==> config.mk <==
export PLATFORM = asap7
export DESIGN_NAME = asp_issue_sched_flat
export DESIGN_NICKNAME = d
export VERILOG_FILES = /design/src/rtl/asp_pkg.sv /design/src/rtl/asp_issue_sched_if.sv /design/src/rtl/asp_req_buffer.sv /design/src/rtl/asp_issue_sched.sv /design/src/flat_wrapper.sv
export SDC_FILE = /design/constraint.sdc
export NUM_CORES = 1
export LEC_CHECK = 0
export ABC_AREA = 1
export BUFFER_PORTS_ARGS = -buffer_cell BUFx4_ASAP7_75t_R
export CORE_ASPECT_RATIO = 0.5
export CORE_MARGIN = 1.2
export CORE_UTILIZATION = 35
export CORNER = WC
export DETAILED_ROUTE_END_ITERATION = 10
export PLACE_DENSITY = 0.63
export SYNTH_ARGS = -nofsm -noshare
export SYNTH_HDL_FRONTEND = slang
export SYNTH_SLANG_ARGS = --single-unit
==> constraint.sdc <==
# times in ps, capacitances in fF
create_clock -name clk -period 360 [get_ports clk]
set_input_delay 72 -clock clk [delete_from_list [all_inputs] [get_ports clk]]
set_output_delay 72 -clock clk [all_outputs]
set_load 2 [all_outputs]
==> src/rtl/asp_pkg.sv <==
`default_nettype none
// ============================================================================
// Module      : asp_pkg
// Description : Shared opcode constants, arbitration pointer type and parity
//               helpers for the ASP issue scheduler.
// Revision    : 1.0 - initial release
// ============================================================================
package asp_pkg;

    localparam logic [1:0] OP_NOP     = 2'b00;
    localparam logic [1:0] OP_LOAD    = 2'b01;
    localparam logic [1:0] OP_COMPARE = 2'b10;
    localparam logic [1:0] OP_NET     = 2'b11;

    // Widest word the parity helper accepts; narrower words are zero-extended,
    // which leaves their XOR unchanged.
    localparam int PARITY_MAX_W = 64;

    // Round-robin pointer: names the port that wins when both are pending.
    typedef enum logic {
        PRIO_HOST = 1'b0,
        PRIO_NET  = 1'b1
    } prio_t;

    // Parity bit that makes {parity, data} XOR to zero (even parity).
    function automatic logic even_parity(input logic [PARITY_MAX_W-1:0] data);
        return ^data;
    endfunction

    // Only LOAD and COMPARE may be issued by the host.
    function automatic logic is_legal_host_op(input logic [1:0] op);
        return (op == OP_LOAD) || (op == OP_COMPARE);
    endfunction

endpackage
`default_nettype wire

==> src/rtl/asp_issue_sched_if.sv <==
`default_nettype none
// ============================================================================
// Module      : asp_issue_sched_if
// Description : Host/network request handshakes and pipeline-side outputs of
//               the ASP issue scheduler. "master" is the requester/pipeline
//               side, "slave" is the scheduler.
// Revision    : 1.0 - initial release
// ============================================================================
interface asp_issue_sched_if #(
    parameter int DATA_SIZE = 32,
    parameter int TAG_SIZE  = 8
);
    logic                          host_valid;
    logic                          host_ready;
    logic [1:0]                    host_opcode;
    logic [DATA_SIZE-1:0]          host_data;
    logic                          host_err;
    logic                          net_valid;
    logic                          net_ready;
    logic [DATA_SIZE+TAG_SIZE-1:0] net_ndt;
    logic                          pipe_hold;
    logic [1:0]                    opcode_out;
    logic [DATA_SIZE:0]            dpp_out;
    logic [DATA_SIZE+TAG_SIZE-1:0] ndt_out;
    logic [15:0]                   host_issued;
    logic [15:0]                   net_issued;

    modport master (
        output host_valid, host_opcode, host_data, net_valid, net_ndt, pipe_hold,
        input  host_ready, host_err, net_ready, opcode_out, dpp_out, ndt_out,
               host_issued, net_issued
    );

    modport slave (
        input  host_valid, host_opcode, host_data, net_valid, net_ndt, pipe_hold,
        output host_ready, host_err, net_ready, opcode_out, dpp_out, ndt_out,
               host_issued, net_issued
    );
endinterface
`default_nettype wire

==> src/rtl/asp_req_buffer.sv <==
`default_nettype none
// ============================================================================
// Module      : asp_req_buffer
// Description : One-entry valid/ready holding register. Ready whenever empty
//               or when the held entry is granted this cycle, so a granted
//               buffer can be refilled in the same cycle.
// Revision    : 1.0 - initial release
// ============================================================================
module asp_req_buffer #(
    parameter int WIDTH = 34
) (
    input  wire logic             clk,
    input  wire logic             reset,
    input  wire logic             in_valid,
    output logic                  in_ready,
    input  wire logic [WIDTH-1:0] in_data,
    input  wire logic             grant,
    output logic                  buf_valid,
    output logic [WIDTH-1:0]      buf_data
);
    logic             r_valid;
    logic [WIDTH-1:0] r_data;
    logic             w_accept;

    assign in_ready  = !r_valid || grant;
    assign w_accept  = in_valid && in_ready;
    assign buf_valid = r_valid;
    assign buf_data  = r_data;

    // Capture on accept; drain on grant when nothing replaces the entry.
    always_ff @(posedge clk) begin
        if (reset) begin
            r_valid <= 1'b0;
            r_data  <= '0;
        end else if (w_accept) begin
            r_valid <= 1'b1;
            r_data  <= in_data;
        end else if (grant) begin
            r_valid <= 1'b0;
        end
    end
endmodule
`default_nettype wire

==> src/rtl/asp_issue_sched.sv <==
`default_nettype none
// ============================================================================
// Module      : asp_issue_sched
// Description : Shares the ASP first pipeline stage between the host command
//               port and the network port. Buffers one request per port,
//               arbitrates round-robin and loads an opcode/data-parity/ndt
//               word (or a NOP bubble) into the output register every cycle.
// Revision    : 1.0 - initial release
// ============================================================================
module asp_issue_sched
    import asp_pkg::*;
#(
    parameter int DATA_SIZE = 32,
    parameter int TAG_SIZE  = 8
) (
    input  wire logic    clk,
    input  wire logic    reset,
    asp_issue_sched_if.slave bus
);
    localparam int HOST_W = 2 + DATA_SIZE;
    localparam int NDT_W  = DATA_SIZE + TAG_SIZE;

    logic                 w_host_bv;
    logic [HOST_W-1:0]    w_host_bd;
    logic                 w_net_bv;
    logic [NDT_W-1:0]     w_net_bd;
    logic                 w_host_grant;
    logic                 w_net_grant;
    logic [1:0]           w_host_op;
    logic [DATA_SIZE-1:0] w_host_data;
    logic [DATA_SIZE-1:0] w_net_data;

    prio_t                r_prio;
    prio_t                w_prio_nxt;

    logic [1:0]           r_opcode;
    logic [DATA_SIZE:0]   r_dpp;
    logic [NDT_W-1:0]     r_ndt;
    logic                 r_host_err;
    logic [15:0]          r_host_cnt;
    logic [15:0]          r_net_cnt;

    logic [1:0]           w_opcode_nxt;
    logic [DATA_SIZE:0]   w_dpp_nxt;
    logic [NDT_W-1:0]     w_ndt_nxt;
    logic                 w_err_nxt;
    logic                 w_host_inc;
    logic                 w_net_inc;

    asp_req_buffer #(.WIDTH(HOST_W)) u_host_buf (
        .clk       (clk),
        .reset     (reset),
        .in_valid  (bus.host_valid),
        .in_ready  (bus.host_ready),
        .in_data   ({bus.host_opcode, bus.host_data}),
        .grant     (w_host_grant),
        .buf_valid (w_host_bv),
        .buf_data  (w_host_bd)
    );

    asp_req_buffer #(.WIDTH(NDT_W)) u_net_buf (
        .clk       (clk),
        .reset     (reset),
        .in_valid  (bus.net_valid),
        .in_ready  (bus.net_ready),
        .in_data   (bus.net_ndt),
        .grant     (w_net_grant),
        .buf_valid (w_net_bv),
        .buf_data  (w_net_bd)
    );

    assign w_host_op   = w_host_bd[HOST_W-1:DATA_SIZE];
    assign w_host_data = w_host_bd[DATA_SIZE-1:0];
    assign w_net_data  = w_net_bd[NDT_W-1:TAG_SIZE];

    // A lone pending buffer always wins; a tie goes to the pointer's port.
    assign w_host_grant = !bus.pipe_hold && w_host_bv && (!w_net_bv || (r_prio == PRIO_HOST));
    assign w_net_grant  = !bus.pipe_hold && w_net_bv  && (!w_host_bv || (r_prio == PRIO_NET));

    // Pointer moves to the loser after a grant, holds otherwise.
    always_comb begin
        w_prio_nxt = r_prio;
        if (w_host_grant) begin
            w_prio_nxt = PRIO_NET;
        end else if (w_net_grant) begin
            w_prio_nxt = PRIO_HOST;
        end
    end

    // Pointer register.
    always_ff @(posedge clk) begin
        if (reset) begin
            r_prio <= PRIO_HOST;
        end else begin
            r_prio <= w_prio_nxt;
        end
    end

    // Build the next pipeline word; illegal host opcodes become a NOP bubble.
    always_comb begin
        w_opcode_nxt = OP_NOP;
        w_dpp_nxt    = '0;
        w_ndt_nxt    = '0;
        w_err_nxt    = 1'b0;
        w_host_inc   = 1'b0;
        w_net_inc    = 1'b0;
        if (w_host_grant) begin
            if (is_legal_host_op(w_host_op)) begin
                w_opcode_nxt = w_host_op;
                w_dpp_nxt    = {even_parity(PARITY_MAX_W'(w_host_data)), w_host_data};
                w_host_inc   = 1'b1;
            end else begin
                w_err_nxt    = 1'b1;
            end
        end else if (w_net_grant) begin
            w_opcode_nxt = OP_NET;
            w_dpp_nxt    = {even_parity(PARITY_MAX_W'(w_net_data)), w_net_data};
            w_ndt_nxt    = w_net_bd;
            w_net_inc    = 1'b1;
        end
    end

    // Output register and wrapping issue counters.
    always_ff @(posedge clk) begin
        if (reset) begin
            r_opcode   <= OP_NOP;
            r_dpp      <= '0;
            r_ndt      <= '0;
            r_host_err <= 1'b0;
            r_host_cnt <= '0;
            r_net_cnt  <= '0;
        end else begin
            r_opcode   <= w_opcode_nxt;
            r_dpp      <= w_dpp_nxt;
            r_ndt      <= w_ndt_nxt;
            r_host_err <= w_err_nxt;
            if (w_host_inc) begin
                r_host_cnt <= r_host_cnt + 16'd1;
            end
            if (w_net_inc) begin
                r_net_cnt <= r_net_cnt + 16'd1;
            end
        end
    end

    assign bus.opcode_out  = r_opcode;
    assign bus.dpp_out     = r_dpp;
    assign bus.ndt_out     = r_ndt;
    assign bus.host_err    = r_host_err;
    assign bus.host_issued = r_host_cnt;
    assign bus.net_issued  = r_net_cnt;
endmodule
`default_nettype wire

==> src/flat_wrapper.sv <==
// flat-port wrapper written by rule: the top's interface ports become plain ports
module asp_issue_sched_flat import asp_pkg::*;
#(
    parameter int DATA_SIZE = 32,
    parameter int TAG_SIZE  = 8
)
  (clk, reset, bus_host_valid, bus_host_opcode, bus_host_data, bus_net_valid, bus_net_ndt, bus_pipe_hold, bus_host_ready, bus_host_err, bus_net_ready, bus_opcode_out, bus_dpp_out, bus_ndt_out, bus_host_issued, bus_net_issued);
  asp_issue_sched_if #(.DATA_SIZE(DATA_SIZE), .TAG_SIZE(TAG_SIZE)) bus_i ();
  input  wire logic clk;
  input  wire logic reset;
  input wire logic [$bits(bus_i.host_valid)-1:0] bus_host_valid;
  input wire logic [$bits(bus_i.host_opcode)-1:0] bus_host_opcode;
  input wire logic [$bits(bus_i.host_data)-1:0] bus_host_data;
  input wire logic [$bits(bus_i.net_valid)-1:0] bus_net_valid;
  input wire logic [$bits(bus_i.net_ndt)-1:0] bus_net_ndt;
  input wire logic [$bits(bus_i.pipe_hold)-1:0] bus_pipe_hold;
  output wire logic [$bits(bus_i.host_ready)-1:0] bus_host_ready;
  output wire logic [$bits(bus_i.host_err)-1:0] bus_host_err;
  output wire logic [$bits(bus_i.net_ready)-1:0] bus_net_ready;
  output wire logic [$bits(bus_i.opcode_out)-1:0] bus_opcode_out;
  output wire logic [$bits(bus_i.dpp_out)-1:0] bus_dpp_out;
  output wire logic [$bits(bus_i.ndt_out)-1:0] bus_ndt_out;
  output wire logic [$bits(bus_i.host_issued)-1:0] bus_host_issued;
  output wire logic [$bits(bus_i.net_issued)-1:0] bus_net_issued;
  assign bus_i.host_valid = bus_host_valid;
  assign bus_i.host_opcode = bus_host_opcode;
  assign bus_i.host_data = bus_host_data;
  assign bus_i.net_valid = bus_net_valid;
  assign bus_i.net_ndt = bus_net_ndt;
  assign bus_i.pipe_hold = bus_pipe_hold;
  assign bus_host_ready = bus_i.host_ready;
  assign bus_host_err = bus_i.host_err;
  assign bus_net_ready = bus_i.net_ready;
  assign bus_opcode_out = bus_i.opcode_out;
  assign bus_dpp_out = bus_i.dpp_out;
  assign bus_ndt_out = bus_i.ndt_out;
  assign bus_host_issued = bus_i.host_issued;
  assign bus_net_issued = bus_i.net_issued;
  asp_issue_sched #(.DATA_SIZE(DATA_SIZE), .TAG_SIZE(TAG_SIZE)) u_core (.clk(clk), .reset(reset), .bus(bus_i));
endmodule
==> run_results.csv <==
group,metric,value,unit
layout,layout.filler_cells,1648,
global_route,groute.usage.overall,7.23,%
floorplan,fp.dieArea,448,um2
setup_path,maximum_fanout_along_the_worst_path,8,
timing,number_of_hold_violations_in_the_final_report,0,
job,cap_violations,0,
drt,detail_route.first_pass.iterations,4,
layout,sequential_cell_area,53.9,um2
place,place_worst_setup_slack,-33.6,ps
drt,route.vias.total,8364,
floorplan,die_w,28.8,um
synth,synth_fp_nets,1014,
clock_tree,clock_latency_late_sink,113,ps
global_route,gr-total-overflow,0,
status,status,"finished with violations",
pwr,worst_supply_voltage_drop_on_vdd,0.00426,V
synth,mappedNetlistArea,122,um2
timing,timing_worst_slew_pin_value,127,ps
timing,timing.max_slew.rel_slack,60.4,%
floorplan,boundaryPins,189,
floorplan,placementRows,48,
pwr,static-leakage-power,2440,nW
place,numPlacedInstances,1264,
drt,drcViolationCount,0,
timing,layout_min_cycle_time,421,ps
clock_tree,clock_tree.htree_level_count,4,
setup_path,timing.critical_path.arrival,522,ps
synth,synthArstFlopShare,0,%
drt,routed_via_density,6.23,
clock_tree,cts_tree,"done",
place,hpwlAfterDp,1.99,mm
hold_path,min_path_cells,2,
clock_tree,clock_tree.buffer_depth,2,
timing,period_share,117,%
synth,ys_seq_area_share,44.4,%
synth,yosys_warnings,1,
timing,rsz_0062_raised_after_global_routing,"true",
layout,antenna_cells,0,
layout,area_growth,31.8,%
floorplan,core,341,um2
place,port_buffers,188,
floorplan,start_util,35.7,%
layout,post_route_cells_drive_above_1_share,51.2,%
drt,final_wl,2.78,mm
timing,timing.final.setup_violations,103,
place,gpl.final_weighted_congestion,0.536,
synth,synth.top_cells.by_area,"DFFHQNx1_ASAP7_75t_R 44%, XOR2x2_ASAP7_75t_R 7.1%, OA211x2_ASAP7_75t_R 7.1%",
clock_tree,clock_root_buffer,"BUFx8_ASAP7_75t_R",
synth,ys_types,32,
setup_path,worstSetupEndpointType,"flip-flop",
synth,yosys-top-cells-count,"195 x INVx1_ASAP7_75t_R, 185 x DFFHQNx1_ASAP7_75t_R, 96 x NAND2x1_ASAP7_75t_R, 74 x OA211x2_ASAP7_75t_R",
setup_path,crit_path_start_kind,"flip-flop",
drt,first_iter_violations,169,
synth,postSynth.topFlopCell,"DFFHQNx1_ASAP7_75t_R",
pwr,design_power_total,1.28,mW
global_route,grt_max_degree,42,
layout,stdcell_count,1343,
synth,post_synthesis_sequential_element_count,185,
timing,drv_slew,0,
setup_path,worst_r2r_path_depth,11,
timing,max_clock_freq,2370,MHz
synth,yosys.cell_count.top_type,"INVx1_ASAP7_75t_R",
floorplan,die_y,15.6,um
drt,wire_per_inst,2.07,um
layout,multi_input_area,49.1,um2
pwr,power.density_cell_area,7990,nW/um2
drt,antenna_violating_nets_remaining,0,
status,violations,"setup timing",
setup_path,critical_path_required,461,ps
synth,synth.avg_cell_area,0.130,um2
synth,yosysTopAreaCell,"DFFHQNx1_ASAP7_75t_R",
global_route,grt_pass1_vias,8175,
global_route,grt_first_pass_wirelength,4.09,mm
hold_path,min-delay-path-class,"in -> reg",
timing,finClkSkew,8.57,ps
clock_tree,clock_sinks,185,
setup_path,critical_path_class,"reg -> reg",
timing,finalWorstSetupSlack,-61.4,ps
synth,postSynthCellCount,935,
clock_tree,path_clk_slew,20,ps
synth,synth_top_area_share,44.4,%
clock_tree,hold_buffers,0,
clock_tree,tritoncts.num_buffers,17,
layout,nets,1288,
metrics by stage:
step | TNS [ps] | util [%] | instance area [um2] | hold WS (ps)
final | -4013 | 47.0 | 160 | 13.5
after global routing | -5760 | 47.0 | 160 | 8.45
after CTS | -3603 | 45.7 | 156 | 10.5
after detailed placement | -2603 | 42.0 | 143 | 95.0
after global placement | -2188 | 42.0 | 143 | 96.2
after floorplan | -3769 | - | 122 | 84.6
critical path, stage by stage (launching register included):
cell and delay, ps:
DFFHQNx1_ASAP7_75t_R 91, INVx1_ASAP7_75t_R 24, NAND2x1_ASAP7_75t_R 23, NAND2x2_ASAP7_75t_R 24, AND2x4_ASAP7_75t_R 35, INVx4_ASAP7_75t_R 11
BUFx2_ASAP7_75t_R 31, NAND2x2_ASAP7_75t_R 29, BUFx6f_ASAP7_75t_R 40, BUFx12f_ASAP7_75t_R 31, NAND2x1_ASAP7_75t_R 13, OA211x2_ASAP7_75t_R 53
metal layers:
layer  share of wire (%)  up-vias  routed length (um)  GRT usage [%]
M1                     -     3372                   -              -
M2                    34     4399                 952           13.3
M3                    52      386                1460           16.1
M4                   5.4      205                 149           1.93
M5                   8.1        2                 226           3.70
M6                     0        0                   0              0
M7                     0        -                   0              0
cell families after synthesis:
| logic type | share of synthesized area [%] |
|---|---|
| buf+inv | 17.4 |
| simple gates | 16.5 |
| flops | 44.4 |
| compound gates | 13.8 |
| xor+xnor | 8.05 |
worst paths after layout:
kind                                      from                            to  slack (ps)
setup reg to reg   u_core.u_host_buf.buf_valid  u_core.u_net_buf.buf_data[8]         -61
hold reg to reg   u_core.u_net_buf.buf_data[6]         u_core.bus.ndt_out[6]          92
hold / removal                   bus_net_valid    u_core.u_net_buf.buf_valid          13
setup / recovery   u_core.u_host_buf.buf_valid  u_core.u_net_buf.buf_data[8]         -61
repair_timing:
| item | CTS | global route |
|---|---|---|
| gates cloned | 10 | 5 |
| setup buffers | 25 | 13 |
| setup endpoints to repair | 125 | 160 |
| resized for setup | 87 | 74 |
| pin swaps | 19 | 32 |
cell type report:
class | instances | share of cell area, %
Sequential cell | 185 | 33.7
Multi-Input combinational cell | 436 | 30.7
Timing Repair Buffer | 369 | 23.3
Inverter | 200 | 5.75
Clock buffer | 25 | 4.01
Tap cell | 121 | 2.20
Clock inverter | 7 | 0.419
sequential cells by signal (all words and copies together), names as in the netlist:
signal / count
u_core.bus.dpp_out: 33
u_core.bus.host_err: 1
u_core.bus.host_issued: 16
u_core.bus.ndt_out: 40
u_core.bus.net_issued: 16
u_core.bus.opcode_out: 2
u_core.r_prio: 1
u_core.u_host_buf.buf_data: 34
u_core.u_host_buf.buf_valid: 1
u_core.u_net_buf.buf_data: 40
u_core.u_net_buf.buf_valid: 1
cell usage in the layout, fill, tap and decap left out, types with 3 or more instances in the layout:
cell                  instances
AOI21x1_ASAP7_75t_R          11
NAND3x1_ASAP7_75t_R           3
INVx3_ASAP7_75t_R             7
XOR2x2_ASAP7_75t_R           54
AND2x2_ASAP7_75t_R           11
AND3x4_ASAP7_75t_R            9
AOI211x1_ASAP7_75t_R          3
AO21x1_ASAP7_75t_R           44
BUFx12f_ASAP7_75t_R          14
NOR2x1_ASAP7_75t_R           25
AND3x1_ASAP7_75t_R           53
INVx2_ASAP7_75t_R            13
BUFx16f_ASAP7_75t_R          16
OA21x2_ASAP7_75t_R           15
NOR2x2_ASAP7_75t_R            3
INVx6_ASAP7_75t_R             4
BUFx3_ASAP7_75t_R            23
OAI21x1_ASAP7_75t_R           6
DFFHQNx1_ASAP7_75t_R        185
BUFx6f_ASAP7_75t_R           23
OA211x2_ASAP7_75t_R          74
BUFx4_ASAP7_75t_R           174
BUFx2_ASAP7_75t_R           123
NAND2x1_ASAP7_75t_R          76
INVx1_ASAP7_75t_R           180
NAND2x2_ASAP7_75t_R          25
XNOR2x2_ASAP7_75t_R           7
BUFx4f_ASAP7_75t_R           19
report_power, final:
part | switching, mW | internal, mW | leakage (nW)
Sequential | 0.0123 | 0.508 | 489
Combinational | 0.105 | 0.154 | 1800
Clock | 0.197 | 0.301 | 148
Total | 0.315 | 0.963 | 2440
Note: power is estimated with default switching activity, not from simulation.
